--- src/rtl/apb_pkg.sv ---
// Shared defaults, register offsets and FSM state type for the APB register slave.
package apb_pkg;

  localparam int AW_DEF = 8;
  localparam int DW_DEF = 32;
  localparam int SW_DEF = DW_DEF / 8;

  localparam int unsigned CTRL_OFF    = 'h00;
  localparam int unsigned STATUS_OFF  = 'h04;
  localparam int unsigned SCRATCH_OFF = 'h08;
  localparam int unsigned ID_OFF      = 'h0C;

  localparam logic [31:0] ID_VALUE_DEF = 32'h0A9B_0001;

  typedef enum logic {
    IDLE,
    ACCESS
  } apb_state_e;

endpackage

--- src/rtl/apb_sts_sync.sv ---
// Two-flop synchroniser for the external status line with a rising-edge pulse
// taken from the synchronised side.
module apb_sts_sync (
  input  logic pclk,
  input  logic preset,
  input  logic i_sts,
  output logic o_sts_sync,
  output logic o_sts_rise
);

  logic r_meta;
  logic r_sync;
  logic r_prev;

  always_ff @(posedge pclk) begin
    if (preset) begin
      r_meta <= 1'b0;
      r_sync <= 1'b0;
      r_prev <= 1'b0;
    end else begin
      r_meta <= i_sts;
      r_sync <= r_meta;
      r_prev <= r_sync;
    end
  end

  assign o_sts_sync = r_sync;
  assign o_sts_rise = r_sync & ~r_prev;

endmodule

--- src/rtl/apb_reg_slave.sv ---
// APB register slave: CTRL/STATUS/SCRATCH/ID register file with programmable
// wait states and error responses for bad addresses and writes to ID.
module apb_reg_slave
  import apb_pkg::*;
#(
  parameter int             AW          = AW_DEF,
  parameter int             DW          = DW_DEF,
  parameter int             SW          = DW / 8,
  parameter int             WAIT_STATES = 1,
  parameter logic [DW-1:0]  ID_VALUE    = DW'(ID_VALUE_DEF)
) (
  input  logic          pclk,
  input  logic          preset,
  input  logic [AW-1:0] i_paddr,
  input  logic          i_pwrite,
  input  logic          i_psel,
  input  logic          i_penable,
  input  logic [DW-1:0] i_pwdata,
  input  logic [SW-1:0] i_pstrb,
  output logic [DW-1:0] o_prdata,
  output logic          o_pslverr,
  output logic          o_pready,
  output logic          o_hw_ctl,
  input  logic          i_hw_sts
);

  localparam int CW = (WAIT_STATES > 0) ? $clog2(WAIT_STATES + 1) : 1;

  apb_state_e    r_state;
  logic [CW-1:0] r_wait_cnt;
  logic [AW-1:0] r_addr;
  logic          r_write;
  logic [DW-1:0] r_wdata;
  logic [SW-1:0] r_strb;

  logic [DW-1:0] r_ctrl;
  logic [DW-1:0] r_scratch;
  logic          r_sticky;

  logic          w_sts_sync;
  logic          w_sts_rise;
  logic          w_complete;
  logic          w_aligned;
  logic          w_hit_ctrl;
  logic          w_hit_status;
  logic          w_hit_scratch;
  logic          w_hit_id;
  logic          w_err;
  logic          w_do_write;
  logic [DW-1:0] w_rdata;

  apb_sts_sync u_sts_sync (
    .pclk       (pclk),
    .preset     (preset),
    .i_sts      (i_hw_sts),
    .o_sts_sync (w_sts_sync),
    .o_sts_rise (w_sts_rise)
  );

  // Setup phase latches the request; a setup seen while still in ACCESS restarts the transfer.
  always_ff @(posedge pclk) begin
    if (preset) begin
      r_state    <= IDLE;
      r_wait_cnt <= '0;
      r_addr     <= '0;
      r_write    <= 1'b0;
      r_wdata    <= '0;
      r_strb     <= '0;
    end else begin
      case (r_state)
        IDLE: begin
          if (i_psel && !i_penable) begin
            r_state    <= ACCESS;
            r_wait_cnt <= CW'(WAIT_STATES);
            r_addr     <= i_paddr;
            r_write    <= i_pwrite;
            r_wdata    <= i_pwdata;
            r_strb     <= i_pstrb;
          end
        end
        ACCESS: begin
          if (!i_psel) begin
            r_state <= IDLE;
          end else if (!i_penable) begin
            r_wait_cnt <= CW'(WAIT_STATES);
            r_addr     <= i_paddr;
            r_write    <= i_pwrite;
            r_wdata    <= i_pwdata;
            r_strb     <= i_pstrb;
          end else if (r_wait_cnt != '0) begin
            r_wait_cnt <= r_wait_cnt - CW'(1);
          end else begin
            r_state <= IDLE;
          end
        end
        default: r_state <= IDLE;
      endcase
    end
  end

  assign w_complete    = (r_state == ACCESS) && i_psel && i_penable && (r_wait_cnt == '0);
  assign w_aligned     = (r_addr[1:0] == 2'b00);
  assign w_hit_ctrl    = (r_addr == AW'(CTRL_OFF));
  assign w_hit_status  = (r_addr == AW'(STATUS_OFF));
  assign w_hit_scratch = (r_addr == AW'(SCRATCH_OFF));
  assign w_hit_id      = (r_addr == AW'(ID_OFF));
  assign w_err         = !w_aligned
                       || !(w_hit_ctrl || w_hit_status || w_hit_scratch || w_hit_id)
                       || (r_write && w_hit_id);
  assign w_do_write    = w_complete && r_write && !w_err;

  always_comb begin
    w_rdata = '0;
    if (w_hit_ctrl)    w_rdata = r_ctrl;
    if (w_hit_status)  w_rdata = {{(DW-2){1'b0}}, r_sticky, w_sts_sync};
    if (w_hit_scratch) w_rdata = r_scratch;
    if (w_hit_id)      w_rdata = ID_VALUE;
  end

  // Byte-lane writes commit on the completion edge; a sticky set beats a same-cycle W1C.
  always_ff @(posedge pclk) begin
    if (preset) begin
      r_ctrl    <= '0;
      r_scratch <= '0;
      r_sticky  <= 1'b0;
    end else begin
      for (int b = 0; b < SW; b++) begin
        if (w_do_write && w_hit_ctrl && r_strb[b])
          r_ctrl[b*8 +: 8] <= r_wdata[b*8 +: 8];
        if (w_do_write && w_hit_scratch && r_strb[b])
          r_scratch[b*8 +: 8] <= r_wdata[b*8 +: 8];
      end
      if (w_sts_rise)
        r_sticky <= 1'b1;
      else if (w_do_write && w_hit_status && r_strb[0] && r_wdata[1])
        r_sticky <= 1'b0;
    end
  end

  assign o_pready  = w_complete;
  assign o_pslverr = w_complete && w_err;
  assign o_prdata  = (w_complete && !r_write && !w_err) ? w_rdata : '0;
  assign o_hw_ctl  = r_ctrl[0];

endmodule

--- config.mk ---
export PLATFORM = ihp-sg13g2
export DESIGN_NAME = apb_reg_slave
export DESIGN_NICKNAME = d
export VERILOG_FILES = /design/src/rtl/apb_pkg.sv /design/src/rtl/apb_sts_sync.sv /design/src/rtl/apb_reg_slave.sv
export SDC_FILE = /design/constraint.sdc
export NUM_CORES = 1
export LEC_CHECK = 0
export BUFFER_PORTS_ARGS = -buffer_cell sg13g2_buf_2
export CAP_MARGIN = 25
export CORE_MARGIN = 24
export CORE_UTILIZATION = 35
export CTS_CLUSTER_DIAMETER = 80
export DETAILED_ROUTE_END_ITERATION = 16
export MAX_ROUTING_LAYER = Metal4
export PLACE_DENSITY = 0.59
export SLEW_MARGIN = 20
export SYNTH_ARGS = -nofsm -noshare
export SYNTH_HDL_FRONTEND = slang
export SYNTH_HIERARCHICAL = 1
export SYNTH_SLANG_ARGS = --single-unit
--- constraint.sdc ---
create_clock -name pclk -period 1.5 [get_ports pclk]
set_clock_uncertainty 0.1 [all_clocks]
set_input_delay 0.3 -clock pclk [delete_from_list [all_inputs] [get_ports pclk]]
set_output_delay 0.3 -clock pclk [all_outputs]
set_load 0.01 [all_outputs]
--- ihp-sg13g2_excerpts/config.mk ---
# From ihp-sg13g2/config.mk (excerpt)
# The design's config.mk overrides what is set with ?=.
export DONT_USE_CELLS += \
sg13g2_lgcp_1 \
sg13g2_sighold \
sg13g2_slgcp_1 \
sg13g2_dfrbp_2
export CORE_MARGIN ?= 17.5
export PLACE_DENSITY ?= 0.65
export MIN_ROUTING_LAYER    ?= Metal2
export MAX_ROUTING_LAYER    ?= Metal5
--- ihp-sg13g2_excerpts/tech.lef ---
# From ihp-sg13g2/lef/sg13g2_tech.lef (excerpt)
LAYER Metal1
  TYPE ROUTING ;
  DIRECTION HORIZONTAL ;
  PITCH 0.42 ;
  WIDTH 0.16 ;
END Metal1
LAYER Metal2
  TYPE ROUTING ;
  DIRECTION VERTICAL ;
  PITCH 0.48 ;
  WIDTH 0.20 ;
END Metal2
LAYER Metal3
  TYPE ROUTING ;
  DIRECTION HORIZONTAL ;
  PITCH 0.42 ;
  WIDTH 0.20 ;
END Metal3
LAYER Metal4
  TYPE ROUTING ;
  DIRECTION VERTICAL ;
  PITCH 0.48 ;
  WIDTH 0.20 ;
END Metal4
LAYER Metal5
  TYPE ROUTING ;
  DIRECTION HORIZONTAL ;
  PITCH 0.42 ;
  WIDTH 0.20 ;
END Metal5
# From ihp-sg13g2/lef/sg13g2_stdcell.lef (excerpt)
SITE CoreSite
  CLASS CORE ;
  SIZE 0.48 BY 3.78 ;
END CoreSite
--- ihp-sg13g2_excerpts/setRC.tcl ---
# From ihp-sg13g2/setRC.tcl (excerpt)
# kohm/um and pF/um, for estimates until the routed wires are extracted.
set_layer_rc -layer Metal2 -resistance 2.53519E-03 -capacitance 1.69121E-04
set_layer_rc -layer Metal3 -resistance 1.54329E-03 -capacitance 1.82832E-04
set_layer_rc -layer Metal4 -resistance 6.31424E-04 -capacitance 1.66454E-04
set_layer_rc -layer Metal5 -resistance 6.84051E-04 -capacitance 8.57431E-05
set_wire_rc -signal -resistance 2.07259E-03 -capacitance 1.73072E-04
set_wire_rc -clock -resistance 2.48603E-03 -capacitance 1.44812E-04
--- ihp-sg13g2_excerpts/cells.lib ---
/* Excerpt of the cell library that the flow read, with its values unchanged. Cells: for some kinds
   of gate, the type with the most total area after synthesis (run 1). It also covers part of the
   worst setup path after synthesis (run 1). Some of that path's arcs have their delay table, with
   only the index points near the path's slews and loads. Of an arc's conditions, only those that
   set its delay on the path are kept. Other cells, attributes and tables are omitted. */
/* ihp-sg13g2/lib/sg13g2_stdcell_typ_1p20V_25C.lib */
library (sg13g2_stdcell_typ_1p20V_25C) {
  delay_model : table_lookup;
  capacitive_load_unit (1,pf);
  leakage_power_unit : "1pW";
  time_unit : "1ns";
  voltage_unit : "1V";
  input_threshold_pct_fall : 50;
  input_threshold_pct_rise : 50;
  nom_temperature : 25;
  nom_voltage : 1.2;
  output_threshold_pct_fall : 50;
  output_threshold_pct_rise : 50;
  slew_lower_threshold_pct_fall : 20;
  slew_lower_threshold_pct_rise : 20;
  slew_upper_threshold_pct_fall : 80;
  slew_upper_threshold_pct_rise : 80;
  operating_conditions (sg13g2_stdcell_typ_1p20V_25C) {
    process : 1;
    temperature : 25;
    voltage : 1.2;
  }
  lu_table_template (TIMING_DELAY_7x7ds1) {
    variable_1 : input_net_transition;
    variable_2 : total_output_net_capacitance;
  }
  cell (sg13g2_a21oi_1) {
    area : 9.072;
    cell_leakage_power : 114.477;
    pin (Y) {
      direction : "output";
      function : "!((A1*A2)+B1)";
      timing () {
        related_pin : "B1";
        timing_sense : negative_unate;
        timing_type : combinational;
        when : "(A1 * !A2)";
        cell_rise (TIMING_DELAY_7x7ds1) {
          index_1 ("0.0186, 0.0966");
          index_2 ("0.001, 0.0234");
          values ( \
            "0.0442518, 0.177882", \
            "0.0714742, 0.213119" \
          );
        }
      }
    }
    pin (A1) {
      direction : "input";
      capacitance : 0.00301392;
    }
    pin (A2) {
      direction : "input";
      capacitance : 0.00304949;
    }
    pin (B1) {
      direction : "input";
      capacitance : 0.00287829;
    }
  }
  cell (sg13g2_buf_2) {
    area : 9.072;
    pin (X) {
      direction : "output";
      function : "A";
      timing () {
        related_pin : "A";
        timing_sense : positive_unate;
        timing_type : combinational;
        cell_rise (TIMING_DELAY_7x7ds1) {
          index_1 ("0.0186, 0.0966");
          index_2 ("0.001, 0.0468");
          values ( \
            "0.0560683, 0.126202", \
            "0.0935084, 0.164723" \
          );
        }
        cell_fall (TIMING_DELAY_7x7ds1) {
          index_1 ("0.0186, 0.0966");
          index_2 ("0.001, 0.0468, 0.078");
          values ( \
            "0.0610477, 0.122568, 0.157706", \
            "0.0973287, 0.160149, 0.195372" \
          );
        }
      }
    }
    pin (A) {
      direction : "input";
      capacitance : 0.00261926;
    }
  }
  cell (sg13g2_dfrbpq_1) {
    area : 48.9888;
    cell_leakage_power : 510.516;
    pin (Q) {
      direction : "output";
      function : "IQ";
    }
    pin (CLK) {
      direction : "input";
      capacitance : 0.00276968;
    }
    pin (D) {
      direction : "input";
      capacitance : 0.00141962;
    }
    pin (RESET_B) {
      direction : "input";
      capacitance : 0.00508666;
    }
    ff (IQ,IQN) {
      clear : "RESET_B'";
      clocked_on : "CLK";
      next_state : "D";
    }
  }
  cell (sg13g2_inv_1) {
    area : 5.4432;
    pin (Y) {
      direction : "output";
      function : "!(A)";
      timing () {
        related_pin : "A";
        timing_sense : negative_unate;
        timing_type : combinational;
        cell_rise (TIMING_DELAY_7x7ds1) {
          index_1 ("0.0186, 0.0966");
          index_2 ("0.001, 0.0234");
          values ( \
            "0.0205647, 0.0848969", \
            "0.0398334, 0.127379" \
          );
        }
      }
    }
    pin (A) {
      direction : "input";
      capacitance : 0.00286745;
    }
  }
  cell (sg13g2_nand2_1) {
    area : 7.2576;
    cell_leakage_power : 81.2456;
    pin (Y) {
      direction : "output";
      function : "!(A*B)";
    }
    pin (A) {
      direction : "input";
      capacitance : 0.00288593;
    }
    pin (B) {
      direction : "input";
      capacitance : 0.00297812;
    }
  }
  cell (sg13g2_nand3b_1) {
    area : 12.7008;
    pin (Y) {
      direction : "output";
      function : "!(!A_N*B*C)";
      timing () {
        related_pin : "B";
        timing_sense : negative_unate;
        timing_type : combinational;
        cell_fall (TIMING_DELAY_7x7ds1) {
          index_1 ("0.0186, 0.0966");
          index_2 ("0.001, 0.0234");
          values ( \
            "0.0562315, 0.19242", \
            "0.0810279, 0.225939" \
          );
        }
      }
    }
    pin (A_N) {
      direction : "input";
      capacitance : 0.00222256;
    }
    pin (B) {
      direction : "input";
      capacitance : 0.00297309;
    }
    pin (C) {
      direction : "input";
      capacitance : 0.00298984;
    }
  }
  cell (sg13g2_nor2b_1) {
    area : 9.072;
    pin (Y) {
      direction : "output";
      function : "!(A+!B_N)";
      timing () {
        related_pin : "B_N";
        timing_sense : positive_unate;
        timing_type : combinational;
        cell_rise (TIMING_DELAY_7x7ds1) {
          index_1 ("0.0186, 0.0966");
          index_2 ("0.001, 0.0234, 0.039");
          values ( \
            "0.0718906, 0.203199, 0.292994", \
            "0.105429, 0.236985, 0.327056" \
          );
        }
      }
    }
    pin (A) {
      direction : "input";
      capacitance : 0.00292348;
    }
    pin (B_N) {
      direction : "input";
      capacitance : 0.00226593;
    }
  }
}
### The excerpt's cells in the synthesized netlist (run 1)

Cells by type
* dfrbpq_1: count 115, area 5633.7 µm²
* a21oi_1: count 120, area 1088.6 µm²
* nand2_1: count 103, area 747.5 µm²
* buf_2: count 20, area 181.4 µm²
* nor2b_1: count 8, area 72.6 µm²
* inv_1: count 3, area 16.3 µm²
* nand3b_1: count 1, area 12.7 µm²
* types not in the excerpt (21): count 277, area 2724.3 µm²
* all cells: count 647, area 10477.3 µm²

### Slew, load and delay along the worst setup path after synthesis (run 1)

No wires, ideal clock.

* path type: input to output
* input arrival: 0.3000 ns

Arcs
* nor2b_1: pins B_N -> Y, edges rise -> rise, slew at the input 0.0000 ns, fanout 1, load capacitance 0.0027 pF, cell delay 0.0736 ns, output arrival 0.3736 ns
* buf_2: pins A -> X, edges rise -> rise, slew at the input 0.0459 ns, fanout 9, load capacitance 0.0308 pF, cell delay 0.1150 ns, output arrival 0.4887 ns
* nand2_2: pins B -> Y, edges rise -> fall, slew at the input 0.0735 ns, fanout 3, load capacitance 0.0087 pF, cell delay 0.0686 ns, output arrival 0.5572 ns
* inv_1: pins A -> Y, edges fall -> rise, slew at the input 0.0468 ns, fanout 2, load capacitance 0.0131 pF, cell delay 0.0668 ns, output arrival 0.6240 ns
* nand3b_1: pins B -> Y, edges rise -> fall, slew at the input 0.0648 ns, fanout 1, load capacitance 0.0026 pF, cell delay 0.0809 ns, output arrival 0.7049 ns
* buf_2: pins A -> X, edges fall -> fall, slew at the input 0.0539 ns, fanout 5, load capacitance 0.0162 pF, cell delay 0.0981 ns, output arrival 0.8030 ns
* buf_4: pins A -> X, edges fall -> fall, slew at the input 0.0387 ns, fanout 10, load capacitance 0.0291 pF, cell delay 0.0917 ns, output arrival 0.8946 ns
* a21oi_1: pins B1 -> Y, edges fall -> rise, slew at the input 0.0374 ns, fanout 1, load capacitance 0.0100 pF, cell delay 0.1053 ns, output arrival 0.9999 ns

* data arrival time: 0.9999 ns
* required time: 1.1000 ns
* path slack: 0.1001 ns

==> results of run 1 <==
-- routing by layer --
| metal | wire length, µm | part of all wire (%) |
|---|---|---|
| Metal4 | 559 | 2.3 |
| Metal3 | 11000 | 46 |
| Metal2 | 12500 | 52 |
| Metal5 | 0 | 0 |
-- state kept, by name, indices dropped and copies added, names as in the netlist, 4 cells and up --
name	flops
r_strb	4
r_ctrl	32
r_scratch	32
r_addr	8
r_wdata	32
-- Yosys cell counts (all sizes together) (5+ instances only) --
cell / n
a21oi: 120
dfrbpq: 115
nand2: 104
o21ai: 71
buf: 68
nand3: 65
nor2: 28
a22oi: 24
nor2b: 10
nand4: 9
nor4: 8
and2: 5
-- cell families after synthesis --
kind of cell,synth area share (%)
AO/OA/AOI/OAI,19.2
flip-flops,53.8
multiplexers,0.173
AND/OR/NAND/NOR,20.2
buffers and inverters,6.60
other,0.139
-- cell type report --
cell class              count  area [µm²]  area share (%)
clock buffers              49        1500            10.0
clock inverters            13        70.8           0.470
inverters                   3        18.1           0.121
multi-input cells         459        4250            28.2
flip-flops and latches    115        5640            37.4
tie cells                 115         835            5.55
repair buffers            237        2740            18.2
-- through the flow --
| step | hold WS, ns | power [mW] | setup TNS [ns] | util (%) |
|---|---|---|---|---|
| final | 0.0252 | 9.27 | -9.17 | 51.2 |
| after global routing | 0.0252 | 9.57 | -11.62 | 51.2 |
| after CTS | 0.0000228 | 9.26 | -11.39 | 50.0 |
| after detailed placement | 0.150 | 4.76 | -0.806 | 42.5 |
| after global placement | 0.148 | 4.76 | -0.278 | 42.5 |
| after floorplan | 0.143 | 4.59 | 0 | - |
-- power by group --
group          switching (mW)  internal (mW)
combinational           0.328          0.237
clock                    1.26           3.19
sequential             0.0303           4.23
total                    1.62           7.65
-- worst max path at each step --
stage,from,endpoint
global route,r_addr[7],o_prdata[10]
global placement,r_addr[7],o_prdata[5]
detailed placement,i_penable,o_prdata[12]
finish,r_addr[7],o_prdata[10]
CTS,r_addr[4],o_prdata[10]
floorplan,i_penable,o_prdata[17]
-- timing repair --
action	4_1_cts	5_1_grt
hold endpoints to repair	31	8
resized for setup	13	34
pin swaps	11	16
hold buffers	31	7
setup buffers	3	3
endpoints found under the setup margin	46	37
-- layout by cell type (no fill, tap or decap), types with 3 or more instances in the layout --
master,netlist,routed
buf_1,33,65
nor2b_1,8,7
buf_2,20,110
nand4_1,9,9
a21oi_1,120,112
tiehi,2,115
nor2b_2,2,3
dlygate4sd3_1,0,38
nand2_1,103,103
and2_1,5,5
nand3_1,65,65
inv_1,3,15
dfrbpq_1,115,114
nor2_1,27,10
a21oi_2,0,8
or2_1,3,3
a22oi_1,24,24
buf_8,4,49
nand2b_1,4,4
buf_16,0,21
nor4_2,8,8
o21ai_1,71,71
nor2_2,1,18
buf_4,11,3
-- worst register-to-register path: stages, from the launching register on --
cell and delay (ns):
dfrbpq_1 0.17, or4_1 0.29, nor2_2 0.08, buf_1 0.09
buf_8 0.08, buf_1 0.13, buf_1 0.17, nand3_1 0.10
a21oi_1 0.09
==> flow_results.org, run 1 <==
** Status
- Outcome :: complete, but fails checks
- The final reports fail on fanout limit, setup timing.

** Power and ir drop
- The analysis attributes to cell leakage a power of 997 nW.
- In this run the power density over the cells is 616 nW/µm².
- Across the VDD grid, the largest voltage drop is 12.3 mV.

** Global routing
- Routing usage on Metal3 :: 11.4%
- Metal2 is the most crowded layer.
- For this run, global-route usage on Metal4 was measured as 0%.
- Global-route wire length before repair :: 37,500 µm
- Global routing consumed, on the Metal2 layer, 16.0% of the routing resources.
- Largest net degree at the start of global routing :: 17
- Global routing finished with a remaining overflow of 0.
- Global routing used 9.32% of the available tracks across all layers.
- The via count of the first global-routing pass was 5,808.
- The initial antenna violation count is 0.

** Min path
- Along the worst hold path, the cell count comes to 3.
- The path with the worst hold slack has its endpoint at r_wdata[26].
- Worst Min Path Start :: i_pwdata[26]
- Hold Crit Class :: in -> reg

** Setup path
- Crit path max fanout :: 8
- The setup path with the least slack is of type reg -> out.
- Crit Reg-Reg Endpoint :: r_ctrl[18]
- STA classifies the critical path startpoint as a flop.
- Data arrives at the worst endpoint at 1.42 ns.
- Worst-path cell chain :: or4_1 -> nor3_2 -> buf_8 -> buf_8 -> a22oi_1 -> nor2_1 -> buf_2
- Reg-to-reg setup timing slack :: 0.08 ns
- Critical Path RT :: 1.10 ns
- Critical path depth :: 7
- Number of buffer and inverter instances along the worst setup path :: 3
- Type of element capturing the critical path :: primary output
- The slowest stage of the critical path is the or4_1 cell.
- In this design, the critical path's most frequently occurring cell is buf_8.
- The worst register-to-register path begins at r_addr[7].
- The number of cells on the worst reg-to-reg path is 8.
- Stage delay of the slowest cell on the critical path :: 0.29 ns
- Grouping stages by cell kind, the critical path spends the most delay in simple AND/OR/NAND/NOR gates.

** Floorplan
- Total die area :: 48,900 µm²
- The die is 221 µm tall.
- Total number of placement rows :: 45
- Width of the die :: 221 µm
- Top-level I/O count :: 85
- Std-Cell Core Area :: 29,400 µm²
- The flow inserted 0 tap cells.
- For this configuration, the core starts out at a cell density of 35.6%.

** Clocking
- Sink Count :: 115
- Maximum buffer depth of the clock tree :: 3
- TritonCTS built the clock tree.
- Clk Latency, worst-skew pair :: 0.39 ns
- Num CTS Buffers :: 49
- The H-tree was split into 5 levels.
- The cell sitting at the root of the clock tree is a buf_8.
- After clock tree synthesis, the clock-pin slew on the worst setup and hold paths is 0.02 ns.

** Timing
- Endpoints failing setup :: 33
- Final setup slack of the worst path :: -0.315 ns
- The number of max-fanout violations in the final report is 1.
- Final period demand of the worst path :: 1.82 ns
- Worst Max-Slew Pin Slew :: 0.198 ns
- The hold violation total from the final report was 0.
- RSZ-0062 raised after global routing :: true
- Maximum operating frequency :: 0.551 GHz
- Slew Limit Headroom :: 92.1%
- Fin crit share :: 121%
- Final slew viol count :: 0

** Synth
- Among all flip-flop cells after synthesis, the most frequent one is dfrbpq_1.
- Synth area leaders :: dfrbpq_1 54%, a21oi_1 10%, nand2_1 7.1%, o21ai_1 6.1%, nand3_1 5.6%
- Fraction of synthesized cell area taken by the top area cell type :: 53.8%
- Synth Warn # :: 4
- A synthesized cell averages 16.2 µm².
- Of the synthesized area, sequential elements account for 53.8%.
- Seq cells post-synth :: 115
- Synthesis produced 647 cells.
- Netlist cell types :: 28
- The mapped netlist covers 10,500 µm².
- Summed over all instances, the cell type with the most area after synthesis is dfrbpq_1.

** Job
- Max-cap violations in this run came to 0.

** Detailed routing
- Antenna-violating nets left :: 0
- Overall routed net length :: 24,100 µm
- After detailed routing, the number of remaining DRC violations is 0.
- The final route contains 5,370 vias.
- The first detailed-routing pass ran for 4 iterations.
- Number of DRC markers in iteration 0 :: 168
- Dividing the detail-routed wire length by the instance count gives 24.3 µm.
- After detailed routing, the number of vias per cell comes to 5.42.

** Finish
- # diodes :: 0
- Number of non-filler instances in the completed layout :: 991
- Final design instance area without fill :: 15,000 µm²
- Share of final-layout standard cells stronger than drive strength 1 :: 22.7%
- Compared with the post-synthesis result, the final layout area differs by 43.6%.
- At the end of the flow, the number of nets in the layout was 1,030.
- Fillers :: 1,702

** Placement
- DPL Wire Length :: 17,700 µm
- Post-Place Cells :: 885
- After detailed placement, the total cell area comes to 12,500 µm².
- Weighted congestion at the end of routability-driven global placement :: 0.616
- Number of port buffers :: 84
- Pre-CTS setup slack :: -0.0561 ns
Power figures use the tool's default switching activity.
==> inputs of run 2 (changes only) <==
- SKIP_LAST_GASP: not set -> 1
==> run 2 against run 1 <==
Largest cell class unchanged; largest power group unchanged; combinational power about the same; the run still ends with fanout limit, setup timing unresolved; critical path type unchanged; non-clock buffer count is the same; worst hold slack worse by 0.0036 ns.
==> flow_results.org, run 2 (same netlist as run 1, synthesis figures left out) <==
** Floorplan
- The horizontal die dimension is 221 µm (unchanged).
- The die extent in y is 221 µm (unchanged).
- The I/O pin total came to 85 (unchanged).
- Initial core utilization :: 35.6% (unchanged)
- The core outline area came to 29,400 µm² (unchanged).
- The count of inserted tapcells was 0 (unchanged).
- Total number of placement rows :: 45 (unchanged)
- Total die area :: 48,900 µm² (unchanged)

** Placement
- The cell area after placement is 12,500 µm² (unchanged).
- DPL Wire Length :: 17,700 µm (unchanged)
- The routability congestion estimate came to 0.616 (unchanged).
- Number of port buffers :: 84 (unchanged)

** Timing
- Fin crit share :: 122% (was 121%)
- Slew Limit Headroom :: 92.2% (was 92.1%)
- Worst Max-Slew Pin Slew :: 0.195 ns (was 0.198 ns)
- RSZ-0062 raised after global routing: true (unchanged).
- Post-Route Hold Slack :: 0.0216 ns (was 0.0252 ns)
- Final setup slack of the worst path :: -0.325 ns (was -0.315 ns)
- The total setup violations reported at the end of the flow came to 33 (unchanged).
- The hold violation total from the final report came to 0 (unchanged).
- The number of max-slew violations in the final report was 0 (unchanged).
- The highest attainable clock frequency came to 0.548 GHz (was 0.551 GHz).
- Final period demand of the worst path :: 1.82 ns (about the same)
- Max-fanout violation count :: 1 (unchanged)

** Detailed routing
- The detailed-route vias per instance was 5.42 (about the same).
- Number of DRC markers in iteration 0 :: 153 (was 168)
- The number of nets with antenna violations after detailed routing was 0 (unchanged).
- Residual DRC count :: 0 (unchanged)
- The detail-routed net length per standard cell came to 24.3 µm (about the same).
- Overall routed net length :: 24,100 µm (about the same)
- The number of iterations in the first detailed-routing pass was 5 (was 4).
- The via total after detailed routing came to 5,373 (was 5,370).

** Setup path
- Type of element capturing the critical path :: primary output (unchanged)
- The peak fanout along the critical path is 8 (unchanged).
- R2R cell count :: 8 (unchanged)
- Worst path arrival time :: 1.42 ns (about the same)
- The path type of the worst setup path is reg -> out (unchanged).
- CP startpoint :: r_addr[7] (unchanged)
- Crit Reg-Reg Endpoint :: r_ctrl[28] (was r_ctrl[18])
- Critical Path RT :: 1.10 ns (about the same)
- The worst setup slack for register-to-register paths was 0.08 ns (about the same).
- The type of origin of the critical path is a flop (unchanged).
- The reg-to-reg critical path startpoint is r_addr[7] (unchanged).

** Global routing
- The overall global routing resource usage was 9.32% (about the same).
- Routing usage on Metal3 :: 11.4% (about the same)
- The total grt overflow is 0 (unchanged).
- The initial antenna violation count was 0 (unchanged).
- Largest net degree at the start of global routing :: 17 (unchanged)
- The via count of the first global-routing pass is 5,812 (was 5,808).
- Global routing Metal4 resource utilization :: 0% (unchanged)
- The most used routing layer in global routing was Metal2 (unchanged).
- The wire length of the first global-routing pass is 37,500 µm (about the same).
- GR Util Metal2 :: 15.9% (was 16.0%)

** Finish
- Area grow syn2layout :: 43.5% (was 43.6%)
- Largest registers :: r_ctrl (32), r_scratch (32), r_wdata (32) (unchanged)
- Share of final-layout standard cells stronger than drive strength 1 :: 22.2% (was 22.7%)
- Layout net count :: 1,030 (unchanged)
- The most frequent standard cell in the layout excluding fill and tap cells was tiehi (unchanged).
- The final cell area excluding filler cells is 15,000 µm² (about the same).
- # diodes :: 0 (unchanged)
- Commonest cells after routing, fill and taps aside :: 115 x tiehi, 114 x dfrbpq_1, 112 x a21oi_1 (unchanged)

** Power and ir drop
- Final Power :: 9.27 mW (about the same)
- The proportion of power drawn by flip-flops and latches was 46.0% (about the same).
- The part of the power in combinational logic is 6.1% (about the same).
- The power density over cell area is 617 nW/µm² (was 616 nW/µm²).
- NetSw :: 1.62 mW (about the same)
- The switching share of power came to 17.5% (was 17.4%).
- The cell-internal power was 7.65 mW (about the same).
- Share of power burned in the clock network :: 48.0% (was 47.9%)
- Leakage component of the power :: 998 nW (was 997 nW)
- The largest vdd supply drop came to 12.3 mV (about the same).

** Min path
- The sink of the worst hold path was r_wdata[26] (unchanged).
- The start point of the worst hold path was i_pwdata[26] (unchanged).
- The number of instances on the worst hold path is 3 (unchanged).
- The worst hold path class is in -> reg (unchanged).

** Clocking
- Clock slew at reported path FFs :: 0.02 ns (about the same)
- The number of sinks on the clock net was 115 (unchanged).
- The clock tree from TritonCTS was done (unchanged).
- The clock latency reported for the late side of the worst-skew pair came to 0.39 ns (about the same).
- The buffer levels on the longest clock path is 3 (unchanged).
- The root cell of the clock tree was buf_8 (unchanged).
- The TritonCTS buffer count was 49 (unchanged).
- Number of H-tree branching levels :: 5 (unchanged)

** Status
- Violated checks :: fanout limit, setup timing (unchanged)
- Outcome: complete, but fails checks (unchanged).

** Job
- The count of max-cap constraint violations was 0 (unchanged).
-- run 2: cell types whose count changed in the layout (fill, tap and decap cells not counted) --
cell,previous run,this run
nor2_2,18,14
nor2_1,10,14
buf_2,110,109
buf_1,65,66
-- run 2: metal layers --
layer	share of wire, %	vias up	wire length (µm)
Metal4	1.7	0	401
Metal3	46	82	11000
Metal5	0	-	0
Metal1	-	2924	-
Metal2	53	2367	12700
-- run 2: what timing repair did --
item	CTS	global route
setup buffers	3	3
hold endpoints to repair	31	8
endpoints found under the setup margin	46	37
pin swaps	11	14
hold buffers	31	7
gates resized for setup	9	33
-- run 2: through the flow --
step                util [%]  setup WS, ns  std cells  setup TNS [ns]
finish                  51.1        -0.325        991           -9.37
global route            51.1        -0.397        991          -11.67
CTS                     49.9        -0.367        981          -11.46
detailed placement      42.5       -0.0561        885          -0.806
global placement        42.5       -0.0338        885          -0.278
floorplan                  -         0.100        760               0
-- run 2: power by group through the flow --
stage	clock, mW	sequential, mW	combinational, mW
global route	4.68	4.26	0.623
detailed placement	0	4.29	0.472
CTS	4.47	4.26	0.532
global placement	0	4.29	0.468
floorplan	0	4.28	0.309
finish	4.45	4.26	0.565
-- run 2: cell type report --
| class | count | area, µm² |
|---|---|---|
| multi-input cells | 459 | 4230 |
| inverters | 3 | 18.1 |
| repair buffers | 237 | 2740 |
| tie cells | 115 | 835 |
| fillers | 1701 | 14400 |
| flip-flops and latches | 115 | 5640 |
| clock inverters | 13 | 70.8 |
| clock buffers | 49 | 1500 |
-- run 2: worst max-delay path: stages (launching register included) --
cell      delay (ns)
dfrbpq_1        0.17
or4_1           0.29
nor3_2          0.13
buf_8           0.13
buf_8           0.09
a22oi_1         0.09
nor2_1          0.07
buf_2           0.10
-- run 2: worst max path at each step --
stage / to / slack (ns) / depth (start not counted)
floorplan: o_prdata[17] / 0.10 / 8
global placement: o_prdata[5] / -0.03 / 7
detailed placement: o_prdata[12] / -0.06 / 9
CTS: o_prdata[10] / -0.37 / 7
global route: o_prdata[10] / -0.40 / 7
finish: o_prdata[15] / -0.32 / 7
